--- src/rtl/alu_seq_exec.sv ---
// Sequential ALU: single-cycle logic/arith/compare/LUI, iterative shifts.
// Valid/ready on both the request and the result side.
module alu_seq_exec #(
  parameter int XLEN       = 32,
  parameter int SHIFT_STEP = 1
) (
  input  logic            i_clk,
  input  logic            i_rst_n,
  input  logic            i_flush,
  input  logic            i_in_valid,
  output logic            o_in_ready,
  input  logic [3:0]      i_alu_control,
  input  logic [XLEN-1:0] i_op_a,
  input  logic [XLEN-1:0] i_op_b,
  output logic            o_out_valid,
  input  logic            i_out_ready,
  output logic [XLEN-1:0] o_result,
  output logic            o_zero,
  output logic            o_illegal,
  output logic            o_busy
);

  localparam int SW = $clog2(XLEN);
  localparam int RW = SW + 1;
  localparam logic [RW-1:0] STEP = RW'(SHIFT_STEP);

  typedef enum logic [1:0] {
    IDLE,
    SHIFT,
    DONE
  } state_t;

  typedef enum logic [1:0] {
    K_SLL,
    K_SRL,
    K_SRA
  } kind_t;

  state_t          state;
  kind_t           kind;
  kind_t           kind_c;
  logic [XLEN-1:0] res;
  logic [XLEN-1:0] calc;
  logic [XLEN-1:0] shifted;
  logic [RW-1:0]   rem;
  logic [RW-1:0]   rem_n;
  logic [RW-1:0]   step;
  logic [SW-1:0]   shamt;
  logic            zero;
  logic            illegal;
  logic            bad;
  logic            is_shift;
  logic            accept;

  assign shamt = i_op_b[SW-1:0];

  assign o_in_ready = !i_flush &&
    (state == IDLE || (state == DONE && i_out_ready));
  assign accept = i_in_valid && o_in_ready;

  assign o_out_valid = (state == DONE);
  assign o_busy      = (state != IDLE);
  assign o_result    = res;
  assign o_zero      = zero;
  assign o_illegal   = illegal;

  always_comb begin
    calc     = '0;
    bad      = 1'b0;
    is_shift = 1'b0;
    kind_c   = K_SLL;
    unique case (i_alu_control)
      4'b0000: calc = i_op_a + i_op_b;
      4'b0001: calc = i_op_a - i_op_b;
      4'b0010: begin
        is_shift = 1'b1;
        kind_c   = K_SLL;
        calc     = i_op_a;
      end
      4'b0011: calc = XLEN'($signed(i_op_a) < $signed(i_op_b));
      4'b0100: calc = XLEN'(i_op_a < i_op_b);
      4'b0101: calc = i_op_a ^ i_op_b;
      4'b0110: begin
        is_shift = 1'b1;
        kind_c   = K_SRL;
        calc     = i_op_a;
      end
      4'b0111: begin
        is_shift = 1'b1;
        kind_c   = K_SRA;
        calc     = i_op_a;
      end
      4'b1000: calc = i_op_a | i_op_b;
      4'b1001: calc = i_op_a & i_op_b;
      4'b1010: calc = i_op_b;
      default: bad = 1'b1;
    endcase
  end

  // Each SHIFT cycle moves by at most SHIFT_STEP positions.
  always_comb begin
    step    = (rem > STEP) ? STEP : rem;
    rem_n   = rem - step;
    shifted = res;
    unique case (kind)
      K_SLL:   shifted = res << step;
      K_SRL:   shifted = res >> step;
      default: shifted = XLEN'($signed(res) >>> step);
    endcase
  end

  always_ff @(posedge i_clk or negedge i_rst_n) begin
    if (!i_rst_n) begin
      state   <= IDLE;
      kind    <= K_SLL;
      res     <= '0;
      rem     <= '0;
      zero    <= 1'b0;
      illegal <= 1'b0;
    end else if (i_flush) begin
      state <= IDLE;
    end else begin
      unique case (state)
        SHIFT: begin
          res  <= shifted;
          rem  <= rem_n;
          zero <= (shifted == '0);
          if (rem_n == '0) state <= DONE;
        end
        default: begin
          if (accept) begin
            res     <= calc;
            zero    <= (calc == '0);
            illegal <= bad;
            kind    <= kind_c;
            rem     <= RW'(shamt);
            state   <= (is_shift && shamt != '0) ? SHIFT : DONE;
          end else if (state == DONE && i_out_ready) begin
            state <= IDLE;
          end
        end
      endcase
    end
  end

endmodule
--- config.mk ---
export PLATFORM = asap7
export DESIGN_NAME = alu_seq_exec
export DESIGN_NICKNAME = d
export VERILOG_FILES = /design/src/rtl/alu_seq_exec.sv
export SDC_FILE = /design/constraint.sdc
export NUM_CORES = 1
export LEC_CHECK = 0
export ABC_AREA = 1
export BUFFER_PORTS_ARGS = -buffer_cell BUFx4_ASAP7_75t_R
export CORE_UTILIZATION = 50
export CORNER = BC
export DETAILED_ROUTE_END_ITERATION = 6
export GPL_TIMING_DRIVEN = 0
export PLACE_DENSITY = 0.71
export SYNTH_ARGS = -nofsm -noshare
export SYNTH_HDL_FRONTEND = slang
export SYNTH_SLANG_ARGS = --single-unit
--- constraint.sdc ---
# times in ps, capacitances in fF
create_clock -name i_clk -period 460 [get_ports i_clk]
set_input_delay 23 -clock i_clk [delete_from_list [all_inputs] [get_ports i_clk]]
set_output_delay 23 -clock i_clk [all_outputs]
set_load 10 [all_outputs]
==> out/metrics.cfg, run 1 <==
[floorplan]
die_x_um = 20.2
core_um2 = 322
die_y_um = 20.2
initial_core_util = 0.512
rows = 66
io_pins = 110
die_area_um2 = 407

[worst_setup_path]
path_max_fanout = 8
critical_path.endpoint_type = flip-flop
required_ps = 498
rr_endpoint = o_zero
cp_data_arrival_time_ps = 369
ff2ff_path_depth = 12
ff2ff_setup_slack_ps = 150
critPathKind = input port to flip-flop
r2r_start = rem[4]
start_kind = input port

[sta]
worstMarginPinSlew_ps = 100
fin_crit_ps = 331
max_freq_ghz = 3.02
max_slew_margin = 0.686
drv_slew = 0
fin_crit_sh = 0.719
tns_ps = 0
clock_skew_ps = 2.92
worst_slack_ps = 129
rsz0062_at_grt = no
hold_violations = 0
setup_viol = 0

[global_route]
grt_max_degree = 45
grt_pass1_wl_mm = 6.90
grt-ovfl-total = 0
grt_use_total = 0.135
grt_pass1_vias = 12700

[layout]
syn2layout_area_growth_pct = 10.2
mostFrequentLayoutCells = NAND2x1 (222), INVx1 (218), NOR2x1 (204)
drive_gt1_frac = 0.227
final_common_cell = NAND2x1
fin_nets = 1783
fillers = 1925
diodes = 0
stdcell_count = 1840

[power]
ir_worst_vdd_uv = 2010
power_leakage_nw = 107
power_density_nw_per_um2 = 7120

[cts]
cts.clk_slew.worst_paths_ps = 18
clk_latency_ps = 43
cts-buffers-inserted = 5
cts_resized = 0
clock-sinks = 44
postCtsSetupBuffers = 0
htree_levels = 2
cts_buffer_depth = 2
cts_tree = built
cts-root-buf = BUFx4
cts-hold-fix-buffers = 3

[logic_synthesis]
yosys-top-cells-area = AOI21x1 (12%), NAND2x1 (12%), NOR2x1 (11%)
synth_top_area_share = 0.118
synth_top_area_cell = AOI21x1
synthCells = 1556
syn_avg_cell_area_um2 = 0.106
synth-seq-cells = 44
yosysWarnings = 1
syn-cell-area_um2 = 165
ys_types = 44
synth_seq_area_share = 0.101
yosys_most_used_dff = DFFASRHQNx1
async_reset_ff_frac = 1.00

[placed_design]
port_buffers = 97
routabilityCongestion = 0.619
place_inst = 1828
place_hpwl_mm = 3.96
dp_slack_ps = 85.4

[min_path]
hold_end = state[0]
worstHoldPathCells = 3
min_path_type = input port to flip-flop
hold_path_startpoint = i_flush

[route]
viasPerCell = 7.81
final_antenna_net_count = 0
drtIter0Drc = 316
wl_per_cell_um = 2.50
wirelength_mm = 4.59
vias = 14400
post-route-drc-count = 0
first_pass_iters = 4

[status]
status = complete, no violations

[flow_run]
maxCapViolCount = 0

-- worst max path at each step --
| stage | startpoint | endpoint | slack (ps) | depth (start not counted) |
|---|---|---|---|---|
| global route | i_op_b[1] | o_zero | 119 | 23 |
| detailed placement | i_op_b[1] | o_zero | 85 | 23 |
| floorplan | i_op_a[6] | o_zero | 132 | 19 |
| CTS | i_op_b[1] | o_zero | 130 | 23 |
| finish | i_op_b[1] | o_zero | 129 | 23 |
| global placement | i_op_b[1] | o_zero | 87 | 23 |
-- stage by stage --
step	hold WS, ps	total power [W]	utilization	area, um2
floorplan	6.10	0.00101	-	167
global placement	37.4	0.00120	0.560	181
detailed placement	36.9	0.00120	0.560	181
CTS	2.81	0.00129	0.564	182
global route	5.05	0.00133	0.564	182
finish	5.53	0.00130	0.564	182
-- synthesized netlist by cell type (all sizes together) (2+ instances only) --
cell,instances
AO32,7
OR4,2
XOR2,36
NOR3,14
NAND3,15
AND4,4
AOI22,15
AO22,12
MAJ,14
AOI21,167
INV,233
BUF,56
OAI22,22
DFFASRHQN,44
OR3,3
OA211,10
FA,3
OAI21,144
OR2,15
AOI221,10
AO221,13
AOI211,16
AO21,89
AND2,43
XNOR2,26
NAND2,244
OA21,26
NOR2,219
AND3,50
-- registers in the layout, summed over array words and instances, names as in the netlist --
signal     count
o_zero         1
rem            6
o_illegal      1
o_result      32
state          2
kind           2
-- worst max-delay path, cell delays in order --
cell,delay [ps]
BUFx4,19
BUFx2,25
XOR2x2,33
NOR2x1,12
AOI21x1,14
NOR2x1,12
OAI21x1,15
AOI21x1,16
AOI21x1,18
INVx2,9
AOI21x1,13
FAx1,16
INVx1,9
AND3x1,19
AOI221x1,12
NAND2x1,17
AOI21x1,10
OAI21x1,11
NOR2x1,14
NAND3x1,14
NOR2x1,11
NAND2x1,11
AOI21x1,8
-- metal layers --
metal / wire length, um / vias to the layer above / track usage
M5: 95 / 0 / 0.0216
M1: - / 5408 / -
M3: 2340 / 1038 / 0.291
M4: 571 / 88 / 0.0243
M7: 0 / - / 0
M2: 1580 / 7839 / 0.312
M6: 0 / 0 / 0
-- cell families after synthesis --
| group | share of synthesized area |
|---|---|
| AO/OA/AOI/OAI | 0.379 |
| other | 0.000265 |
| flip-flops | 0.101 |
| buffers and inverters | 0.0926 |
| XOR/XNOR | 0.0603 |
| AND/OR/NAND/NOR | 0.352 |
| adder cells (fa/ha/maj) | 0.0148 |
-- power breakdown --
| group | internal [W] | switching [W] |
|---|---|---|
| logic | 0.000352 | 0.000645 |
| clock network | 0.0000414 | 0.0000452 |
| registers | 0.000177 | 0.0000343 |
-- final cells by class --
class	count	area, um2	area share
Sequential cell	44	16.7	0.0918
Clock buffer	8	0.831	0.00457
Buffer	56	4.84	0.0266
Inverter	233	10.4	0.0574
Tap cell	132	3.85	0.0212
Multi-Input combinational cell	1222	133	0.732
Timing Repair Buffer	101	10.2	0.0561
Tie cell	44	1.92	0.0106
Note: power is estimated with default switching activity, not from simulation.
==> run 2, diff against run 1 <==
PLACE_DENSITY = 0.73   (was 0.71)
clock period = 280 ps   (was 460 ps; I/O delays follow)
==> out/metrics.cfg, run 2 (synthesis gave the netlist of run 1 again) <==
[global_route]
grt_max_degree = 25  ; -44%
grt_pass1_vias = 13100  ; +2.9%
grt_use_total = 0.138  ; +0.00310
grt_pass1_wl_mm = 7.05  ; +2.2%
grt-ovfl-total = 0  ; unchanged

[worst_setup_path]
cp_data_arrival_time_ps = 304  ; -65 ps
path_max_fanout = 10  ; +2
required_ps = 311  ; -187 ps
start_kind = input port
critical_path.endpoint_type = flip-flop
critPathKind = input port to flip-flop

[floorplan]
die_x_um = 20.2  ; unchanged
die_area_um2 = 407  ; unchanged
core_um2 = 322  ; unchanged
rows = 66  ; unchanged
initial_core_util = 0.512  ; unchanged
io_pins = 110  ; unchanged
die_y_um = 20.2  ; unchanged

[layout]
diodes = 0  ; unchanged
syn2layout_area_growth_pct = 17.4
final_common_cell = NAND2x1
largest_reg_flops = 32  ; unchanged
mostFrequentLayoutCells = NAND2x1 (214), INVx1 (203), NOR2x1 (195)
drive_gt1_frac = 0.287  ; +0.0598
design_area_um2 = 194  ; +6.6%
stdcell_count = 1937  ; +5.3%
fin_nets = 1880  ; +5.4%

[sta]
setup_viol = 0  ; unchanged
timing.hold.ws_ps = 2.20  ; -3.34 ps
hold_violations = 0  ; unchanged
fin_crit_ps = 273
rsz0062_at_grt = yes
clock_skew_ps = 3.64  ; +0.718 ps
fin_crit_sh = 0.976
max_freq_ghz = 3.66
drv_slew = 0  ; unchanged
worstMarginPinSlew_ps = 85.1  ; -15.4 ps
max_slew_margin = 0.734  ; +0.0480

[route]
viasPerCell = 7.67  ; -1.7%
vias = 14900  ; +3.4%
wl_per_cell_um = 2.46  ; -1.6%
wl_m3_mm = 2.40  ; +2.6%
wirelength_m2_mm = 1.59  ; +0.44%
route.m4.wl_um = 622  ; +8.9%
drtIter0Drc = 203  ; -36%
post-route-drc-count = 0  ; unchanged
final_antenna_net_count = 0  ; unchanged
first_pass_iters = 5  ; +1
wirelength_mm = 4.76  ; +3.5%

[cts]
htree_levels = 2  ; unchanged
cts-root-buf = BUFx4
cts_buffer_depth = 2  ; unchanged
clock-sinks = 44  ; unchanged
clk_latency_ps = 45  ; about the same
cts_tree = built
cts-buffers-inserted = 5  ; unchanged
cts.clk_slew.worst_paths_ps = 20  ; +2 ps

[power]
ir_worst_vdd_uv = 5470  ; +170%
power_density_nw_per_um2 = 11700  ; +65%
power_leakage_nw = 118  ; +10%

[min_path]
min_path_type = input port to flip-flop

[placed_design]
routabilityCongestion = 0.624  ; +0.78%
place_inst = 1828  ; unchanged
port_buffers = 97  ; unchanged
place_area_um2 = 181  ; +0.15%
place_hpwl_mm = 3.94  ; -0.65%

[status]
status = complete, no violations

[flow_run]
maxCapViolCount = 0  ; unchanged

-- run 2: critical path, stage by stage --
cell     delay [ps]
BUFx4            18
INVx1            12
NOR2x1           25
NAND2x1          34
INVx2            29
BUFx2            38
AO21x1           22
AO221x1          24
AOI21x1          13
NAND2x1          15
NOR3x1           18
NAND3x2           9
NOR2x1           10
NAND2x1           8
AOI21x1           9
-- run 2: metrics by stage --
stage                     power [W]  setup slack [ps]  utilization  setup TNS [ps]
after floorplan             0.00167             -37.5            -           -72.2
after global placement      0.00197             -87.1        0.561            -327
after detailed placement    0.00198             -88.3        0.561            -354
after CTS                   0.00221             0.205        0.581               0
after global routing        0.00234             -1.10        0.601           -1.10
final                       0.00227              6.69        0.601               0
-- run 2: per-layer routing --
layer | track usage | share of wire | vias up
M6 | 0 | 0 | 0
M4 | 0.0309 | 0.13 | 103
M2 | 0.314 | 0.33 | 8054
M3 | 0.293 | 0.51 | 1106
M1 | - | - | 5603
M7 | 0 | 0 | -
M5 | 0.0282 | 0.029 | 0
-- run 2: area by class of cell --
class,count,area [um2]
Timing Repair Buffer,201,19.6
Inverter,233,10.7
Tie cell,44,1.92
Buffer,53,5.70
Tap cell,132,3.85
Multi-Input combinational cell,1222,134
Sequential cell,44,16.7
Fill cell,1801,129
Clock buffer,8,1.15
-- run 2: final timing paths --
kind	startpoint	endpoint	slack, ps	depth (start not counted)
max	i_alu_control[3]	o_zero	7	15
min	i_op_b[2]	rem[2]	2	4
max reg2reg	rem[4]	o_zero	8	11
min reg2reg	o_result[5]	o_result[5]	39	1
max in group asynchronous	i_rst_n	state[1]	208	5
min in group asynchronous	i_rst_n	o_result[28]	12	4
-- run 2: power by group --
part / internal (W) / total [W] / leakage [nW] / switching, W
combinational: 0.000649 / 0.00174 / 112 / 0.00109
sequential: 0.000290 / 0.000345 / 4.88 / 0.0000546
clock: 0.000107 / 0.000187 / 0.989 / 0.0000805
total: 0.00105 / 0.00227 / 118 / 0.00123
-- run 2: what timing repair did --
| action | CTS | global route |
|---|---|---|
| endpoints found under the hold margin | 48 | 9 |
| pin swaps | 48 | 60 |
| resized for setup | 18 | 59 |
| endpoints found under the setup margin | 9 | 2 |
| setup buffers | 47 | 47 |
| hold buffers | 7 | 3 |
==> run 3, diff against run 2 <==
CTS_BUF_LIST = BUFx8_ASAP7_75t_R BUFx16f_ASAP7_75t_R   (was not set)
==> out/metrics.cfg, run 3 (synthesis gave the netlist of run 1 again) <==
[sta]
setup_viol = 1  ; +1
fin_crit_sh = 1.00  ; +0.0277
rsz0062_at_grt = yes
max_freq_ghz = 3.56  ; -2.8%
max_slew_margin = 0.680  ; -0.0540
drv_slew = 0  ; unchanged
clock_skew_ps = 2.53  ; -1.12 ps
worst_slack_ps = -1.06  ; -7.75 ps
tns_ps = -1.06  ; -1.06 ps
worstMarginPinSlew_ps = 102  ; +17.3 ps
hold_violations = 0  ; unchanged
fin_crit_ps = 281  ; +7.75 ps

[placed_design]
place_inst = 1828  ; unchanged
place_hpwl_mm = 3.94  ; unchanged
routabilityCongestion = 0.624  ; unchanged
port_buffers = 97  ; unchanged

[layout]
drive_gt1_frac = 0.284  ; -0.00293
final_common_cell = NAND2x1
fin_util = 0.600  ; -0.00104
syn2layout_area_growth_pct = 17.2
fillers = 1801  ; unchanged
diodes = 0  ; unchanged
mostFrequentLayoutCells = NAND2x1 (214), INVx1 (204), NOR2x1 (195)
largest_reg_flops = 32  ; unchanged
stdcell_count = 1931  ; -0.31%
fin_nets = 1874  ; -0.32%

[min_path]
min_path_type = input port to flip-flop
worstHoldPathCells = 4  ; unchanged
hold_end = rem[3]
hold_path_startpoint = i_op_b[3]

[floorplan]
core_um2 = 322  ; unchanged
io_pins = 110  ; unchanged
die_area_um2 = 407  ; unchanged
rows = 66  ; unchanged
die_x_um = 20.2  ; unchanged
die_y_um = 20.2  ; unchanged
initial_core_util = 0.512  ; unchanged

[cts]
htree_levels = 2  ; unchanged
clk_latency_ps = 38  ; -7 ps
cts.clk_slew.worst_paths_ps = 14  ; -6 ps
cts-root-buf = BUFx8
clock-sinks = 44  ; unchanged
cts_tree = built
cts_buffer_depth = 2  ; unchanged
cts-buffers-inserted = 5  ; unchanged

[route]
wl_per_cell_um = 2.45  ; -0.11%
final_antenna_net_count = 0  ; unchanged
post-route-drc-count = 0  ; unchanged
wirelength_mm = 4.74  ; -0.42%
vias = 14800  ; -0.21%
viasPerCell = 7.68  ; +0.10%
first_pass_iters = 4  ; -1
drtIter0Drc = 255  ; +26%

[worst_setup_path]
cp.buffers_inverters = 3  ; -1
cp_data_arrival_time_ps = 314  ; +10 ps
max_stage_delay_ps = 51  ; +13 ps
rr_endpoint = o_zero
critical_path.endpoint_type = flip-flop
required_ps = 313  ; +2 ps
crit_chain = AND5x2 -> NAND2x2 -> INVx2 -> BUFx3 -> BUFx3 -> AOI211x1 -> NAND2x1 -> NOR2x1 -> NAND2x1 -> NOR2x1 -> AOI21x1 -> AOI21x1
path_max_fanout = 10  ; unchanged
critPathKind = flip-flop to flip-flop
crit_start = rem[3]
start_kind = flip-flop
ff2ff_path_depth = 12  ; +1
ff2ff_setup_slack_ps = -1  ; -9 ps
slowest_stage = DFFASRHQNx1
r2r_start = rem[3]
crit_family = simple AND/OR/NAND/NOR gates

[power]
power_leakage_nw = 118  ; -0.15%
power_density_nw_per_um2 = 11700  ; -0.11%
ir_worst_vdd_uv = 4730  ; -14%

[global_route]
grt_use_total = 0.138  ; +0.000289
grt_pass1_vias = 13200  ; +0.51%
grt_max_degree = 45  ; +80%
grt-ovfl-total = 0  ; unchanged
grt_pass1_wl_mm = 7.07  ; +0.23%

[flow_run]
maxCapViolCount = 0  ; unchanged

[status]
status = finished, violations left
violations = setup timing

## run 3: cell count changes in the layout (fill, tap and decap cells not counted), moves of 2 or more
cell / previous run / this run
BUFx2: 39 / 34
BUFx8: 1 / 6
BUFx4: 84 / 80
BUFx12: 2 / 0
BUFx3: 103 / 101
## run 3: final cells by class
class | count | area, um2 | area share
multi-input cells | 1222 | 134 | 0.694
plain buffers | 54 | 5.79 | 0.0299
repair buffers | 194 | 19.2 | 0.0991
tie cells | 44 | 1.92 | 0.00995
clock buffers | 6 | 1.05 | 0.00543
well taps | 132 | 3.85 | 0.0199
clock inverters | 2 | 0.117 | 0.000603
inverters | 233 | 10.6 | 0.0550
flip-flops and latches | 44 | 16.7 | 0.0862
## run 3: metrics by stage
step	setup slack, ps	hold slack [ps]	area, um2	power, W
floorplan	-37.5	-2.90	167	0.00167
global placement	-87.1	31.3	181	0.00197
detailed placement	-88.3	30.1	181	0.00198
CTS	0.0308	2.08	189	0.00222
global route	-6.65	2.91	193	0.00233
finish	-1.06	2.80	193	0.00227
## run 3: power breakdown
group / total [W] / switching [W] / internal (W)
sequential: 0.000349 / 0.0000568 / 0.000292
clock: 0.000181 / 0.0000819 / 0.0000992
combinational: 0.00174 / 0.00109 / 0.000649
total: 0.00227 / 0.00123 / 0.00104
## run 3: timing repair
item | CTS | global route
hold endpoints to repair | 47 | 2
pin swaps | 62 | 30
resized for setup | 39 | 35
hold buffers | 4 | 1
setup endpoints to repair | 9 | 2
setup buffers | 59 | 33
## run 3: worst reg2reg max path, delay by kind of cell, from the launching register on
kind | cells | stage delay (ps)
buffers and inverters | 3 | 71
AO/OA/AOI/OAI | 3 | 50
AND/OR/NAND/NOR | 6 | 105
flip-flops | 1 | 51
## run 3: metal layers
| layer | GRT usage | up-vias | wire length (um) |
|---|---|---|---|
| M1 | - | 5590 | - |
| M2 | 0.313 | 8063 | 1600 |
| M3 | 0.293 | 1079 | 2380 |
| M4 | 0.0332 | 103 | 610 |
| M5 | 0.0284 | 0 | 138 |
| M6 | 0 | 0 | 0 |
| M7 | 0 | - | 0 |
## run 3: worst max path at each step
stage          cells after the start  endpoint  slack (ps)
2_1_floorplan                     19    o_zero         -38
3_3_place_gp                      23    o_zero         -87
3_5_place_dp                      23    o_zero         -88
4_1_cts                           22    o_zero        0.03
5_1_grt                           22    o_zero          -7
6_report                          12    o_zero          -1
